`config.mk`:
```
export PLATFORM = asap7
export DESIGN_NAME = sha256_hex_serializer_flat
export DESIGN_NICKNAME = d
export VERILOG_FILES = /design/src/rtl/sha256_hex_serializer_if.sv /design/src/rtl/sha256_hex_serializer.sv /design/src/flat_wrapper.sv
export SDC_FILE = /design/constraint.sdc
export NUM_CORES = 1
export LEC_CHECK = 0
export ABC_AREA = 1
export BUFFER_PORTS_ARGS = -buffer_cell BUFx2_ASAP7_75t_R
export CAP_MARGIN = 20
export CORE_MARGIN = 1
export CORE_UTILIZATION = 30
export CORNER = WC
export CTS_CLUSTER_DIAMETER = 40
export DETAILED_ROUTE_END_ITERATION = 8
export PLACE_DENSITY = 0.57
export REMOVE_ABC_BUFFERS = 1
export SKIP_CTS_REPAIR_TIMING = 1
export SLEW_MARGIN = 20
export SYNTH_ARGS = -nofsm -noshare
export SYNTH_HDL_FRONTEND = slang
export SYNTH_SLANG_ARGS = --single-unit
```
`constraint.sdc`:
```
# times in ps, capacitances in fF
create_clock -name clk -period 4550 [get_ports clk]
set_input_delay 910 -clock clk [delete_from_list [all_inputs] [get_ports clk]]
set_output_delay 910 -clock clk [all_outputs]
set_load 1 [all_outputs]
```
`src/rtl/sha256_hex_serializer_if.sv`:
```
// ---------------------------------------------------------------------------
// sha256_hex_serializer_if
//   Groups the digest input handshake, the UART TX byte handshake and the job
//   status flags of the SHA-256 hex serializer.
//
//   Signals:
//     hash_in     digest word, captured on an accepted hash_valid
//     hash_valid  one-cycle strobe that starts a job
//     tx_busy     UART TX core busy
//     tx_start    one-cycle pulse: transmit tx_data
//     tx_data     ASCII character for the TX core
//     busy        job in progress
//     done        one-cycle pulse after the last character completes
//     overrun     sticky flag: a hash_valid arrived while a job was running
//
//   Modports:
//     master  the surrounding system (digest producer + TX core)
//     slave   the serializer itself
// ---------------------------------------------------------------------------
interface sha256_hex_serializer_if #(
    parameter int DIGEST_BITS = 256
);
    logic [DIGEST_BITS-1:0] hash_in;
    logic                   hash_valid;
    logic                   tx_busy;
    logic                   tx_start;
    logic [7:0]             tx_data;
    logic                   busy;
    logic                   done;
    logic                   overrun;

    modport master (
        output hash_in,
        output hash_valid,
        output tx_busy,
        input  tx_start,
        input  tx_data,
        input  busy,
        input  done,
        input  overrun
    );

    modport slave (
        input  hash_in,
        input  hash_valid,
        input  tx_busy,
        output tx_start,
        output tx_data,
        output busy,
        output done,
        output overrun
    );
endinterface

```
`src/rtl/sha256_hex_serializer.sv`:
```
// ---------------------------------------------------------------------------
// sha256_hex_serializer
//   Captures a digest on a one-cycle hash_valid strobe and sends it to the
//   UART TX core as ASCII hex, most significant nibble first, one character
//   per tx_start/tx_busy handshake. A done pulse follows the last character.
//
//   Parameters:
//     DIGEST_BITS  digest width (multiple of 4); DIGEST_BITS/4 characters
//     UPPERCASE    0: letters 'a'-'f', 1: letters 'A'-'F'
//
//   Ports:
//     clk   clock
//     rst   asynchronous, active-high reset; aborts a running job silently
//     bus   sha256_hex_serializer_if.slave (digest in, TX handshake, status)
//
//   Build option:
//     HEX_SERIALIZER_CRLF_EN  when defined, every job ends with CR (0x0D)
//                             and LF (0x0A) after the hex characters.
// ---------------------------------------------------------------------------
module sha256_hex_serializer #(
    parameter int DIGEST_BITS = 256,
    parameter int UPPERCASE   = 0
) (
    input logic                  clk,
    input logic                  rst,
    sha256_hex_serializer_if.slave bus
);

    localparam int NCHARS = DIGEST_BITS / 4;
`ifdef HEX_SERIALIZER_CRLF_EN
    localparam int NTOTAL = NCHARS + 2;
`else
    localparam int NTOTAL = NCHARS;
`endif
    // Sized with headroom so the count can reach NTOTAL without wrapping.
    localparam int CNT_W = $clog2(NCHARS + 3) + 1;
    localparam logic [CNT_W-1:0] CNT_TOTAL = CNT_W'(NTOTAL);
    localparam logic [CNT_W-1:0] CNT_ONE   = CNT_W'(1);
`ifdef HEX_SERIALIZER_CRLF_EN
    localparam logic [CNT_W-1:0] CNT_NCHARS = CNT_W'(NCHARS);
`endif

    typedef enum logic [2:0] {
        IDLE,
        ISSUE,
        WAIT_ACK,
        WAIT_FREE,
        FINISH
    } state_t;

    state_t                 state;
    logic [DIGEST_BITS-1:0] shift;
    logic [CNT_W-1:0]       count;
    logic [7:0]             next_char;

    function automatic logic [7:0] to_ascii(input logic [3:0] n);
        logic [7:0] wide;
        wide = {4'h0, n};
        if (n < 4'd10)
            to_ascii = 8'h30 + wide;
        else
            to_ascii = ((UPPERCASE != 0) ? 8'h41 : 8'h61) + wide - 8'd10;
    endfunction

    // The top nibble of the shift register is always the next hex character;
    // with the line-terminator option the two extra slots after the hex run
    // are CR and LF.
    always_comb begin
        next_char = to_ascii(shift[DIGEST_BITS-1 -: 4]);
`ifdef HEX_SERIALIZER_CRLF_EN
        if (count == CNT_NCHARS)
            next_char = 8'h0D;
        else if (count > CNT_NCHARS)
            next_char = 8'h0A;
`endif
    end

    always_ff @(posedge clk or posedge rst) begin
        if (rst) begin
            state        <= IDLE;
            shift        <= '0;
            count        <= '0;
            bus.tx_start <= 1'b0;
            bus.tx_data  <= 8'h00;
            bus.busy     <= 1'b0;
            bus.done     <= 1'b0;
            bus.overrun  <= 1'b0;
        end else begin
            bus.tx_start <= 1'b0;
            bus.done     <= 1'b0;

            // Any strobe outside IDLE (FINISH included) is dropped and flagged.
            if (bus.hash_valid && state != IDLE)
                bus.overrun <= 1'b1;

            case (state)
                IDLE: begin
                    if (bus.hash_valid) begin
                        shift       <= bus.hash_in;
                        count       <= '0;
                        bus.overrun <= 1'b0;
                        bus.busy    <= 1'b1;
                        state       <= ISSUE;
                    end
                end

                ISSUE: begin
                    if (!bus.tx_busy) begin
                        bus.tx_data  <= next_char;
                        bus.tx_start <= 1'b1;
                        shift        <= {shift[DIGEST_BITS-5:0], 4'h0};
                        count        <= count + CNT_ONE;
                        state        <= WAIT_ACK;
                    end
                end

                // Wait for the TX core to show it took the byte before
                // looking for the end of its transmission.
                WAIT_ACK: begin
                    if (bus.tx_busy)
                        state <= WAIT_FREE;
                end

                WAIT_FREE: begin
                    if (!bus.tx_busy) begin
                        if (count == CNT_TOTAL) begin
                            bus.done <= 1'b1;
                            state    <= FINISH;
                        end else begin
                            state <= ISSUE;
                        end
                    end
                end

                FINISH: begin
                    bus.busy <= 1'b0;
                    state    <= IDLE;
                end

                default: state <= IDLE;
            endcase
        end
    end

endmodule

```
`src/flat_wrapper.sv`:
```
// flat-port wrapper written by rule: the top's interface ports become plain ports
module sha256_hex_serializer_flat 
#(
    parameter int DIGEST_BITS = 256,
    parameter int UPPERCASE   = 0
)
  (clk, rst, bus_hash_in, bus_hash_valid, bus_tx_busy, bus_tx_start, bus_tx_data, bus_busy, bus_done, bus_overrun);
  sha256_hex_serializer_if #(.DIGEST_BITS(DIGEST_BITS)) bus_i ();
  input logic clk;
  input logic rst;
  input wire logic [$bits(bus_i.hash_in)-1:0] bus_hash_in;
  input wire logic [$bits(bus_i.hash_valid)-1:0] bus_hash_valid;
  input wire logic [$bits(bus_i.tx_busy)-1:0] bus_tx_busy;
  output wire logic [$bits(bus_i.tx_start)-1:0] bus_tx_start;
  output wire logic [$bits(bus_i.tx_data)-1:0] bus_tx_data;
  output wire logic [$bits(bus_i.busy)-1:0] bus_busy;
  output wire logic [$bits(bus_i.done)-1:0] bus_done;
  output wire logic [$bits(bus_i.overrun)-1:0] bus_overrun;
  assign bus_i.hash_in = bus_hash_in;
  assign bus_i.hash_valid = bus_hash_valid;
  assign bus_i.tx_busy = bus_tx_busy;
  assign bus_tx_start = bus_i.tx_start;
  assign bus_tx_data = bus_i.tx_data;
  assign bus_busy = bus_i.busy;
  assign bus_done = bus_i.done;
  assign bus_overrun = bus_i.overrun;
  sha256_hex_serializer #(.DIGEST_BITS(DIGEST_BITS), .UPPERCASE(UPPERCASE)) u_core (.clk(clk), .rst(rst), .bus(bus_i));
endmodule
```
## After elaboration in Yosys (flattened, before gate mapping)

Cells that the tools add are included.

| operators by class | value |
|---|---|
| $lt $le $gt $ge | 1 |
| reductions and logical operators | 9 |
| equality and inequality tests | 9 |
| multiplexer cells | 23 |
| bitwise gates (word level) | 1 |
| $add $sub $neg | 4 |

Operator list:

| cell | count |
|---|---|
| 256-bit two-way mux | 2 |
| 256-bit case mux with 2 select lines | 1 |
| 8-bit two-way mux | 3 |
| 8-bit case mux with 2 select lines | 1 |
| 3-bit two-way mux | 5 |
| 3-bit case mux with 4 select lines | 1 |
| 1-bit two-way mux | 9 |
| 7-bit by 4-bit adder with 8-bit output (first input constant) | 1 |
| 8-bit by 1-bit adder with 8-bit output (second input constant) | 1 |
| 8-bit by 7-bit == test with 1-bit output (second input constant) | 1 |
| 2-bit != test (second input constant) | 4 |
| 8-bit by 4-bit subtractor with 8-bit output (second input constant) | 1 |
| 6-bit by 4-bit adder with 7-bit output (first input constant) | 1 |
| 3-bit by 2-bit == test with 1-bit output (second input constant) | 2 |
| 4-bit < comparator (second input constant) | 1 |
| 2-bit AND reduction | 2 |
| 4-bit AND reduction | 1 |
| 2-bit nonzero test | 2 |
| 3-bit by 1-bit == test with 1-bit output (second input constant) | 1 |
| 3-bit == test (second input constant) | 1 |
| 3-bit zero test | 1 |
| 3-bit AND reduction | 1 |
| 3-bit nonzero test | 1 |
| 1-bit case mux with 2 select lines | 1 |
| other kinds (2) | 2 |

| word-level totals | value |
|---|---|
| logic and storage cells | 55 |
| bits in registers | 279 |
| output and inout bits | 12 |

## Depth between registers and ports, before layout

Gate-level depths: netlist of the first run.

| depth | value |
|---|---|
| depth after elaboration | 5 |
| gate-level depth with buffers | 8 |
| depth with buffers taken out | 7 |

## Worst setup path before layout of the first run

OpenSTA, ideal clock, no wires.

| path | value |
|---|---|
| path kind | input to register |
| from | input port bus_tx_busy |
| to | register u_core.shift[213] |
| buffers on the path | 2 |
| arrival | 1110.2 ps |
| data required time | 4513.7 ps |
| stages on the path | 6 |
| setup slack | 3403.5 ps |
| cell sequence | INVx1 -> NAND2x2 -> NAND2x2 -> BUFx3 -> BUFx5 -> AOI21x1 |

| between the ends | value |
|---|---|
| longest elaborated chain between the ends | 2 |

RTL lines:

| item | line | source |
|---|---|---|
| start, declared | flat_wrapper.sv:13 | `input wire logic [$bits(bus_i.tx_busy)-1:0] bus_tx_busy;` |
| 2-bit != test (no line) | - |  |
| 3-bit AND reduction (no line) | - |  |
| end signal, assigned | sha256_hex_serializer.sv:99 | `shift <= bus.hash_in;` |
| end signal, assigned | sha256_hex_serializer.sv:111 | `shift <= {shift[DIGEST_BITS-5:0], 4'h0};` |
| end, declared | sha256_hex_serializer.sv:52 | `logic [DIGEST_BITS-1:0] shift;` |

No other way between the ends.
A chain may end at the register's enable or synchronous reset.

## Final worst setup path of the first run

| path | value |
|---|---|
| from | input port bus_tx_busy |
| to | register u_core.shift[117] |

The elaborated chain is that of the path after synthesis.

==> results of run 1 <==
[power groups by stage]
stage                     combinational [mW]  sequential (mW)  clock, mW
final                                  0.158            0.112     0.0440
after floorplan                        0.170            0.113          0
after global placement                 0.156            0.113          0
after global routing                   0.166            0.114     0.0466
after CTS                              0.158            0.113     0.0451
after detailed placement               0.158            0.113          0
[cell usage in the layout, fill, tap and decap left out, drive strengths merged]
cell         n
BUF        319
DFFASRHQN  278
TIEHI      278
NOR2       267
AO21       257
AOI21      257
AND3       255
INV         35
NAND2       23
OAI21       10
OA21         6
AND2         5
OR3          5
AO22         4
NAND3        3
OR2          2
AOI22        1
XNOR2        1
XOR2         1
OAI22        1
AO31         1
TIELO        1
[synth_stat cells, types with 6 or more instances]
master       number  area share, %
OA21x2            6           0.27
AO21x1          257             10
BUFx4f           13           0.67
BUFx2            73            2.4
BUFx6f           21            1.4
NAND2x1          21           0.82
NOR2x1          267             10
AND3x1          254            9.9
INVx1            30           0.58
AOI21x1         257             13
OAI21x1          10           0.52
BUFx3            30            1.2
DFFASRHQNx1     278             47
[critical path, delay by kind of cell]
| kind | cells | cell delay, ps |
|---|---|---|
| buffers and inverters | 5 | 514 |
| AND/OR/NAND/NOR | 2 | 177 |
| AO/OA/AOI/OAI | 1 | 42 |
[per-layer routing]
| layer | part of all wire (%) | global-route usage, % |
|---|---|---|
| M2 | 40 | 17.0 |
| M3 | 47 | 13.0 |
| M4 | 9.5 | 1.70 |
| M5 | 3.3 | 1.47 |
| M6 | 0 | 0 |
| M7 | 0 | 0 |
[layout make-up]
| cell class | instances | area share (%) |
|---|---|---|
| timing repair buffer | 294 | 8.57 |
| sequential | 278 | 40.4 |
| clock buffer | 25 | 2.51 |
| tap | 253 | 2.83 |
| tie | 279 | 4.68 |
| multi-input combinational | 1099 | 40.3 |
| inverter | 31 | 0.543 |
| clock inverter | 4 | 0.123 |
[cell families after synthesis]
| kind of cell | count (synthesis) | share of synthesized area [%] |
|---|---|---|
| and+or+nand+nor | 560 | 21.9 |
| buffers and inverters | 176 | 6.56 |
| other | 2 | 0.0388 |
| DFF | 278 | 46.8 |
| AOI/OAI and AO/OA | 537 | 24.5 |
| xor gates and xnor gates | 2 | 0.142 |
[sequential cells by signal (all words and copies together) (netlist names)]
register,count
u_core.bus.busy,1
u_core.bus.done,1
u_core.bus.overrun,1
u_core.bus.tx_data,7
u_core.bus.tx_start,1
u_core.count,8
u_core.shift,256
u_core.state,3
[metrics by stage]
stage / cell area, um2 / cells
floorplan: 224 / 1687
global placement: 254 / 2234
detailed placement: 254 / 2234
CTS: 261 / 2263
global route: 261 / 2263
finish: 261 / 2263
[worst max-delay path by stage]
stage / startpoint / to / slack [ps] / cells after the start
2_1_floorplan: bus_hash_valid / u_core.count[2] / 1236 / 4
3_3_place_gp: bus_tx_busy / u_core.shift[113] / 2841 / 8
3_5_place_dp: bus_tx_busy / u_core.shift[81] / 2833 / 8
4_1_cts: bus_tx_busy / u_core.shift[81] / 2967 / 8
5_1_grt: bus_tx_busy / u_core.shift[90] / 2928 / 8
6_report: bus_tx_busy / u_core.shift[117] / 2944 / 8
==> reports/summary.log, run 1 <==
[status] result of the run completed
[logic_synthesis] async set-or-reset flop fraction in the synthesized netlist 100%
[global_routing] total routing usage reported by global routing 6.76%
[global_routing] global-route wire length before repair 7820 um
[critical_path] CP Cell Sequence BUFx2 -> INVx1 -> NAND2x2 -> NAND2x2 -> BUFx5 -> BUFx5 -> BUFx3 -> AOI21x1
[logic_synthesis] Unique masters post-synth 30
[logic_synthesis] Post-Synthesis Cells 1555
[sta] crit share post-route 35.3%
[global_routing] aggregate global routing overflow 0
[sta] Worst Hold Slack 83.0 ps
[critical_path] required time of the critical path 4656 ps
[route] detailed-router iteration count before antenna repair 4
[layout] area of the multi-input gates 105 um2
[route] antenna-violating nets left 0
[power_and_ir_drop] power share of the clock group 14.0%
[floorplanning] full die area 865 um2
[power_and_ir_drop] Overall Power 314 uW
[logic_synthesis] Top FF cell, synth DFFASRHQNx1
[power_and_ir_drop] combinational share of power 50.2%
[critical_path] worst setup path class input pin to register
[floorplanning] count of boundary I/O pins 272
[critical_path] critical path data arrival time 1712 ps
[route] WL M2 2020 um
[layout] Layout area overhead 15.7%
[sta] worst-case clock skew 11.6 ps
[route] detailed-route wire length 5010 um
[global_routing] pin count of the biggest net entering global routing 79
[route] Starting DRT DRC Count 488
[layout] register area 105 um2
[logic_synthesis] FF+latch count, synth 278
[critical_path] endpoint type of the worst setup path register
[critical_path] Slowest Stage Delay on Critical Path 150 ps
[clock_network] maximum clock path buffer count 3
[job] max cap viols 0
[place] pre-CTS WS 2833 ps
[route] DRC errors left 0
[layout] Final nets 2261
[sta] max-slew headroom at the worst pin 14.0%
[hold_path] worst hold stages 1
[sta] Setup WS post-layout 2944 ps
[power_and_ir_drop] proportion of total power due to net switching 39.9%
[logic_synthesis] Yosys Warn Count 1
[clock_network] Worst-path clk slew 21 ps
[power_and_ir_drop] sequential fraction of design power 35.8%
[logic_synthesis] average footprint of a synthesized cell 0.145 um2
[floorplanning] starting density of the core 30.2%
[clock_network] Clock Sinks 278
[floorplanning] vertical die dimension 29.4 um
[logic_synthesis] share of the yosys chip area belonging to registers 46.8%
[layout] Antenna Cells 0
[critical_path] number of cells on the worst reg-to-reg path 8
[sta] setup violators final 0
[floorplanning] Core Box Area 747 um2
[clock_network] H-Tree Depth 1
[logic_synthesis] post-synthesis cell area 225 um2
[route] detail-routed net length per standard cell 2.21 um
[clock_network] insertion delay of the later-clocked pin in the worst-skew pair 125 ps
[route] via-per-instance ratio 7.07
[power_and_ir_drop] total power per unit cell area 1200 nW/um2
[layout] utilization of the core after routing 34.9%
[global_routing] number of global-route vias before repair 15000
[critical_path] CP Max Fanout 54
[sta] unrepaired setup endpoints after global routing no
[sta] final sum of negative setup slack 0 ps
[route] M4 wirelength from detailed routing 478 um
[sta] Final Hold Fails 0
[clock_network] total clock buffers created by CTS 18
[power_and_ir_drop] worst vdd rail ir drop 0.521 mV
[critical_path] crit start category input pin
[power_and_ir_drop] standby leakage power 2210 nW
[critical_path] Max stage delay cell, worst path BUFx3
[sta] Final Slew Violations 0
[power_and_ir_drop] reported net switching power 125 uW
[route] number of vias in the routed layout 16000
[hold_path] endpoint of the worst hold path u_core.bus.tx_data[5]
[sta] Max Clk Rate 623 MHz
[layout] fraction of layout instances using a drive strength above 1 17.1%
[layout] filler cell count 3620
[critical_path] Worst R2R End u_core.shift[117]
[hold_path] worst hold path startpoint u_core.bus.tx_data[5]
[floorplanning] # rows 101
[critical_path] startpoint of the most critical register-to-register path u_core.state[0]
[route] routed length on M3 2340 um
[floorplanning] width of the die 29.4 um
[clock_network] Root Buffer Master BUFx8
[hold_path] Hold WC Path Type register to register
[critical_path] register-to-register setup slack 3476 ps
[power_and_ir_drop] Pint 186 uW
[clock_network] TritonCTS clock tree built
[sta] measured slew at the worst slew-check pin 275 ps
[place] number of buffer cells added on primary ports 270
[sta] time the final worst path needs with I/O delays and setup 1606 ps
[place] half-perimeter wire length after detailed placement 3310 um
[place] routability cong. 0.534
Power figures use the tool's default switching activity.
==> inputs of run 2 (changes only) <==
--- a/config.mk
+++ b/config.mk
@@ -5,7 +5,7 @@
 export SDC_FILE = /design/constraint.sdc
 export NUM_CORES = 1
 export LEC_CHECK = 0
-export ABC_AREA = 1
+export ABC_AREA = 0
 export BUFFER_PORTS_ARGS = -buffer_cell BUFx2_ASAP7_75t_R
 export CAP_MARGIN = 20
 export CORE_MARGIN = 1
==> constraint.sdc (replaced) <==
# times in ps, capacitances in fF
create_clock -name clk -period 1520 [get_ports clk]
set_input_delay 304 -clock clk [delete_from_list [all_inputs] [get_ports clk]]
set_output_delay 304 -clock clk [all_outputs]
set_load 1 [all_outputs]
==> run 2 against run 1 <==
Sequential power grew to 3.3 times the previous value. Core utilization is 0.78 points higher. Register-to-register slack worse by 2800 ps. Combinational power grew to 2.6 times the previous value. Critical path type is now register to register. Critical endpoint is now u_core.shift[115].
==> reports/summary.log, run 2 <==
[status] result of the run completed
[logic_synthesis] average footprint of a synthesized cell 0.142 um2
[logic_synthesis] Post-Synthesis Cells 1538
[floorplanning] Core Box Area 720 um2
[floorplanning] starting density of the core 30.4%
[hold_path] worst hold path startpoint u_core.shift[16]
[sta] measured slew at the worst slew-check pin 301 ps
[global_routing] global-route wire length before repair 8150 um
[floorplanning] width of the die 29.0 um
[route] number of vias in the routed layout 16300
[critical_path] crit start category register
[sta] max-slew headroom at the worst pin 6.01%
[global_routing] total routing usage reported by global routing 7.35%
[clock_network] total clock buffers created by CTS 19
[hold_path] Hold WC Path Type register to register
[global_routing] number of global-route vias before repair 15100
[critical_path] required time of the critical path 1625 ps
[sta] worst-case clock skew 11.4 ps
[layout] Biggest register u_core.shift
[route] detail-routed net length per standard cell 2.35 um
[critical_path] startpoint of the most critical register-to-register path u_core.state[2]
[floorplanning] # rows 99
[global_routing] pin count of the biggest net entering global routing 101
[sta] Max Clk Rate 1190 MHz
[route] antenna-violating nets left 0
[place] routability cong. 0.529
[clock_network] insertion delay of the later-clocked pin in the worst-skew pair 126 ps
[logic_synthesis] most frequent cells after synthesis DFFASRHQNx1, INVx1, OR3x1
[floorplanning] vertical die dimension 29.0 um
[clock_network] Clock Sinks 278
[logic_synthesis] FF+latch count, synth 278
[layout] final cell count without fillers 2243
[power_and_ir_drop] sequential fraction of design power 40.3%
[sta] Worst Hold Slack 82.0 ps
[sta] Final Hold Fails 0
[critical_path] CP Max Fanout 66
[power_and_ir_drop] proportion of total power due to net switching 37.6%
[route] detailed-router iteration count before antenna repair 4
[logic_synthesis] cell taking the most area after synthesis DFFASRHQNx1
[logic_synthesis] async set-or-reset flop fraction in the synthesized netlist 100%
[logic_synthesis] Yosys Warn Count 1
[power_and_ir_drop] Pint 565 uW
[critical_path] worst setup path class register to register
[critical_path] critical path data arrival time 945 ps
[job] max cap viols 0
[layout] commonest non-fill, non-tap cells in the layout BUFx2, DFFASRHQNx1, TIEHIx1
[logic_synthesis] Unique masters post-synth 31
[layout] Final nets 2243
[logic_synthesis] Top FF cell, synth DFFASRHQNx1
[power_and_ir_drop] power share of the clock group 15.2%
[layout] biggest registers after layout u_core.shift x256, u_core.count x8, u_core.bus.tx_data x7
[clock_network] Root Buffer Master BUFx8
[sta] crit share post-route 55.3%
[power_and_ir_drop] combinational share of power 44.5%
[critical_path] endpoint type of the worst setup path register
[route] DRC errors left 0
[critical_path] worst setup path startpoint u_core.state[2]
[logic_synthesis] top-area cell type share of the netlist area 48.2%
[floorplanning] count of boundary I/O pins 272
[layout] filler cell count 3521
[power_and_ir_drop] total power per unit cell area 3540 nW/um2
[logic_synthesis] most frequent cell after synthesis DFFASRHQNx1
[place] number of buffer cells added on primary ports 270
[place] total instance count after detailed placement 2204
[clock_network] maximum clock path buffer count 3
[logic_synthesis] share of the yosys chip area belonging to registers 48.2%
[sta] unrepaired setup endpoints after global routing no
[clock_network] TritonCTS clock tree built
[logic_synthesis] post-synthesis cell area 219 um2
[power_and_ir_drop] reported net switching power 342 uW
[sta] time the final worst path needs with I/O delays and setup 840 ps
[power_and_ir_drop] worst vdd rail ir drop 1.68 mV
[route] via-per-instance ratio 7.25
[layout] Layout area overhead 17.5%
[clock_network] H-Tree Depth 1
[clock_network] Worst-path clk slew 22 ps
[layout] flip-flop count of the largest register, all copies and words added 256
[layout] fraction of layout instances using a drive strength above 1 30.5%
[route] Starting DRT DRC Count 419
[sta] Final Slew Violations 0
[global_routing] aggregate global routing overflow 0
[place] half-perimeter wire length after detailed placement 3380 um
[layout] Antenna Cells 0
[power_and_ir_drop] standby leakage power 2360 nW
[sta] setup violators final 0
[logic_synthesis] cell types occupying the most area after synthesis DFFASRHQNx1, AOI21x1, OA211x2
[route] detailed-route wire length 5280 um
[floorplanning] full die area 841 um2
==> run 2: cell type report <==
cell class / instances / area [um2] / share of cell area, %
well taps: 248 / 7.23 / 2.81
inverters: 275 / 12.1 / 4.70
clock inverters: 4 / 0.408 / 0.159
flip-flops and latches: 278 / 105 / 41.0
repair buffers: 300 / 24.2 / 9.41
multi-input cells: 830 / 88.5 / 34.5
tie cells: 279 / 12.2 / 4.75
clock buffers: 29 / 6.95 / 2.71
==> run 2: logic make-up (layout without fill, tap and decap cells) <==
group | after synthesis | count (layout) | share of synthesized area (%)
other cells | 2 | 279 | 0.0400
flops | 278 | 278 | 48.2
simple gates | 291 | 291 | 11.7
xor+xnor | 3 | 3 | 0.220
buf+inv | 428 | 608 | 11.3
compound gates | 536 | 536 | 28.5
==> run 2: path summary, 6_finish.rpt <==
path	endpoint	slack, ps	depth (start not counted)
worst max register to register	u_core.shift[115]	680	5
worst min-delay path	u_core.shift[16]	82	1
min in group asynchronous	u_core.shift[123]	188	2
worst max-delay path	u_core.shift[115]	680	5
worst min register to register	u_core.shift[16]	82	1
max in group asynchronous	u_core.shift[215]	978	4
==> run 2: per-stage QoR <==
stage / instance area, um2 / worst slack (ps) / utilization (%) / power (mW) / setup TNS [ps]
4_1_cts: 255 / 710 / 35.4 / 0.908 / 0
5_1_grt: 257 / 674 / 35.7 / 0.946 / 0
3_3_place_gp: 248 / 657 / 34.4 / 0.763 / 0
2_1_floorplan: 218 / -1813 / - / 0.791 / -454085
6_report: 257 / 680 / 35.7 / 0.909 / 0
3_5_place_dp: 248 / 650 / 34.4 / 0.770 / 0
==> run 2: power groups by stage <==
stage                     combinational (mW)  clock (mW)  sequential, mW
after floorplan                        0.405           0           0.386
final                                  0.404       0.138           0.367
after detailed placement               0.400           0           0.370
after global placement                 0.394           0           0.369
after CTS                              0.401       0.141           0.367
after global routing                   0.428       0.146           0.372
==> run 2: critical path, stage by stage, from the launching register on <==
cell and delay [ps]:
DFFASRHQNx1 151, NAND2x2 131, AO21x2 146, BUFx6f 116, BUFx5 124, AOI21x1 42
==> run 2: per-layer routing <==
layer / wire [um] / GRT usage (%) / part of all wire (%)
M7: 0 / 0 / 0
M6: 0 / 0 / 0
M5: 212 / 1.65 / 4.0
M4: 467 / 1.67 / 8.9
M3: 2490 / 14.4 / 47
M2: 2100 / 18.3 / 40
==> inputs of run 3 (changes only) <==
--- a/config.mk
+++ b/config.mk
@@ -13,7 +13,7 @@
 export CORNER = WC
 export CTS_CLUSTER_DIAMETER = 40
 export DETAILED_ROUTE_END_ITERATION = 8
-export PLACE_DENSITY = 0.57
+export PLACE_DENSITY = 0.59
 export REMOVE_ABC_BUFFERS = 1
 export SKIP_CTS_REPAIR_TIMING = 1
 export SLEW_MARGIN = 20
==> constraint.sdc (replaced) <==
# times in ps, capacitances in fF
create_clock -name clk -period 720 [get_ports clk]
set_input_delay 144 -clock clk [delete_from_list [all_inputs] [get_ports clk]]
set_output_delay 144 -clock clk [all_outputs]
set_load 1 [all_outputs]
==> run 3 against run 2 <==
Cell area up 0.25%. First-iteration DRC count increased by 22%. Clock-buffer cell count shrank 1. Largest cell class unchanged. Largest power group unchanged. Highest routed layer unchanged.
==> reports/summary.log, run 3 (same netlist as run 2, synthesis figures left out) <==
[hold_path] endpoint of the worst hold path u_core.bus.done
[clock_network] H-Tree Depth 1
[place] half-perimeter wire length after detailed placement 3600 um
[global_routing] global-route wire length before repair 8220 um
[layout] filler cell count 3533
[route] number of vias in the routed layout 16400
[hold_path] Hold WC Path Type input pin to register
[route] Starting DRT DRC Count 512
[place] number of buffer cells added on primary ports 270
[critical_path] required time of the critical path 801 ps
[clock_network] maximum clock path buffer count 3
[critical_path] worst setup path class register to register
[route] M4 wirelength from detailed routing 534 um
[layout] flip-flop count of the largest register, all copies and words added 256
[layout] Layout area overhead 17.8%
[floorplanning] full die area 841 um2
[critical_path] startpoint of the most critical register-to-register path u_core.state[0]
[clock_network] Root Buffer Master BUFx8
[layout] Biggest register u_core.shift
[route] DRC errors left 0
[layout] Final nets 2253
[sta] time the final worst path needs with I/O delays and setup 616 ps
[route] detail-routed net length per standard cell 2.39 um
[critical_path] crit start category register
[hold_path] worst hold stages 2
[floorplanning] # rows 99
[power_and_ir_drop] total power per unit cell area 7490 nW/um2
[layout] commonest non-fill, non-tap cell in the layout BUFx2
[sta] final sum of negative setup slack 0 ps
[critical_path] endpoint type of the worst setup path register
[sta] Max Clk Rate 1620 MHz
[route] routed length on M3 2550 um
[sta] worst-case clock skew 13.6 ps
[global_routing] number of global-route vias before repair 15300
[layout] utilization of the core after routing 35.8%
[layout] register area 105 um2
[sta] unrepaired setup endpoints after global routing no
[sta] max-slew headroom at the worst pin 18.4%
[route] detailed-router iteration count before antenna repair 4
[sta] Final Hold Fails 0
[sta] Final Slew Violations 0
[sta] setup violators final 0
[layout] Antenna Cells 0
[layout] fraction of layout instances using a drive strength above 1 30.9%
[power_and_ir_drop] worst vdd rail ir drop 2.33 mV
[floorplanning] vertical die dimension 29.0 um
[floorplanning] Core Box Area 720 um2
[sta] crit share post-route 85.5%
[layout] area of the multi-input gates 88.5 um2
[layout] final design instance area without fill 258 um2
[clock_network] Clock Sinks 278
[status] result of the run completed
[global_routing] total routing usage reported by global routing 7.45%
[global_routing] pin count of the biggest net entering global routing 96
[route] WL M2 2110 um
[global_routing] aggregate global routing overflow 0
[critical_path] number of cells on the worst reg-to-reg path 7
[clock_network] Worst-path clk slew 21 ps
[clock_network] insertion delay of the later-clocked pin in the worst-skew pair 129 ps
[sta] Setup WS post-layout 104 ps
[critical_path] Worst R2R End u_core.shift[112]
[clock_network] TritonCTS clock tree built
[sta] Worst Hold Slack 39.7 ps
[place] pre-CTS WS 140 ps
[layout] biggest registers after layout u_core.shift x256, u_core.count x8, u_core.bus.tx_data x7
[route] via-per-instance ratio 7.29
[place] routability cong. 0.535
[hold_path] worst hold path startpoint bus_tx_busy
[route] detailed-route wire length 5390 um
[critical_path] register-to-register setup slack 104 ps
[critical_path] critical path data arrival time 696 ps
[floorplanning] count of boundary I/O pins 272
[layout] commonest non-fill, non-tap cells in the layout BUFx2, DFFASRHQNx1, TIEHIx1
[floorplanning] starting density of the core 30.4%
[floorplanning] width of the die 29.0 um
[clock_network] total clock buffers created by CTS 19
[critical_path] CP Max Fanout 78
[place] post-place instance area 249 um2
[job] max cap viols 0
[sta] measured slew at the worst slew-check pin 261 ps
[route] antenna-violating nets left 0
[power_and_ir_drop] standby leakage power 2370 nW
==> run 3: cell count changes in the layout (fill, tap and decap cells not counted), sizes merged <==
cell / before / now
BUF: 329 / 338
INV: 279 / 281
==> run 3: how the worst max path moves through the flow <==
stage	startpoint	slack, ps	endpoint
after floorplan	u_core.state[0]	-2613	u_core.count[1]
after global placement	u_core.state[0]	155	u_core.shift[124]
after detailed placement	u_core.state[2]	140	u_core.shift[47]
after CTS	u_core.state[2]	132	u_core.shift[47]
after global routing	u_core.state[0]	93	u_core.shift[112]
final	u_core.state[0]	104	u_core.shift[112]
==> run 3: final cells by class <==
class	count	share of cell area, %
tie cells	279	4.74
flip-flops and latches	278	40.9
well taps	248	2.81
repair buffers	310	9.52
clock buffers	28	2.76
multi-input cells	830	34.4
clock inverters	6	0.215
inverters	275	4.69
==> run 3: through the flow <==
step           total power [mW]  std cells
2_1_floorplan              1.48       1662
5_1_grt                    2.01       2254
6_report                   1.93       2254
3_5_place_dp               1.63       2218
4_1_cts                    1.93       2252
3_3_place_gp               1.62       2218
==> run 3: layer usage <==
metal / GRT usage [%] / part of all wire [%]
M2: 18.6 / 39
M7: 0 / 0
M4: 1.91 / 9.9
M5: 1.59 / 3.5
M6: 0 / 0
M3: 14.5 / 47
==> run 3: worst max-delay path, cell delays in order (launching register included) <==
cell	delay, ps
DFFASRHQNx1	131
BUFx5	112
BUFx6f	56
BUFx16f	38
BUFx16f	51
OR3x1	54
OA211x2	60
AOI21x1	23
==> run 3: power by group <==
part           switching [mW]  internal, mW
logic                   0.459         0.396
clock network           0.135         0.164
registers               0.134         0.640
total                   0.728          1.20
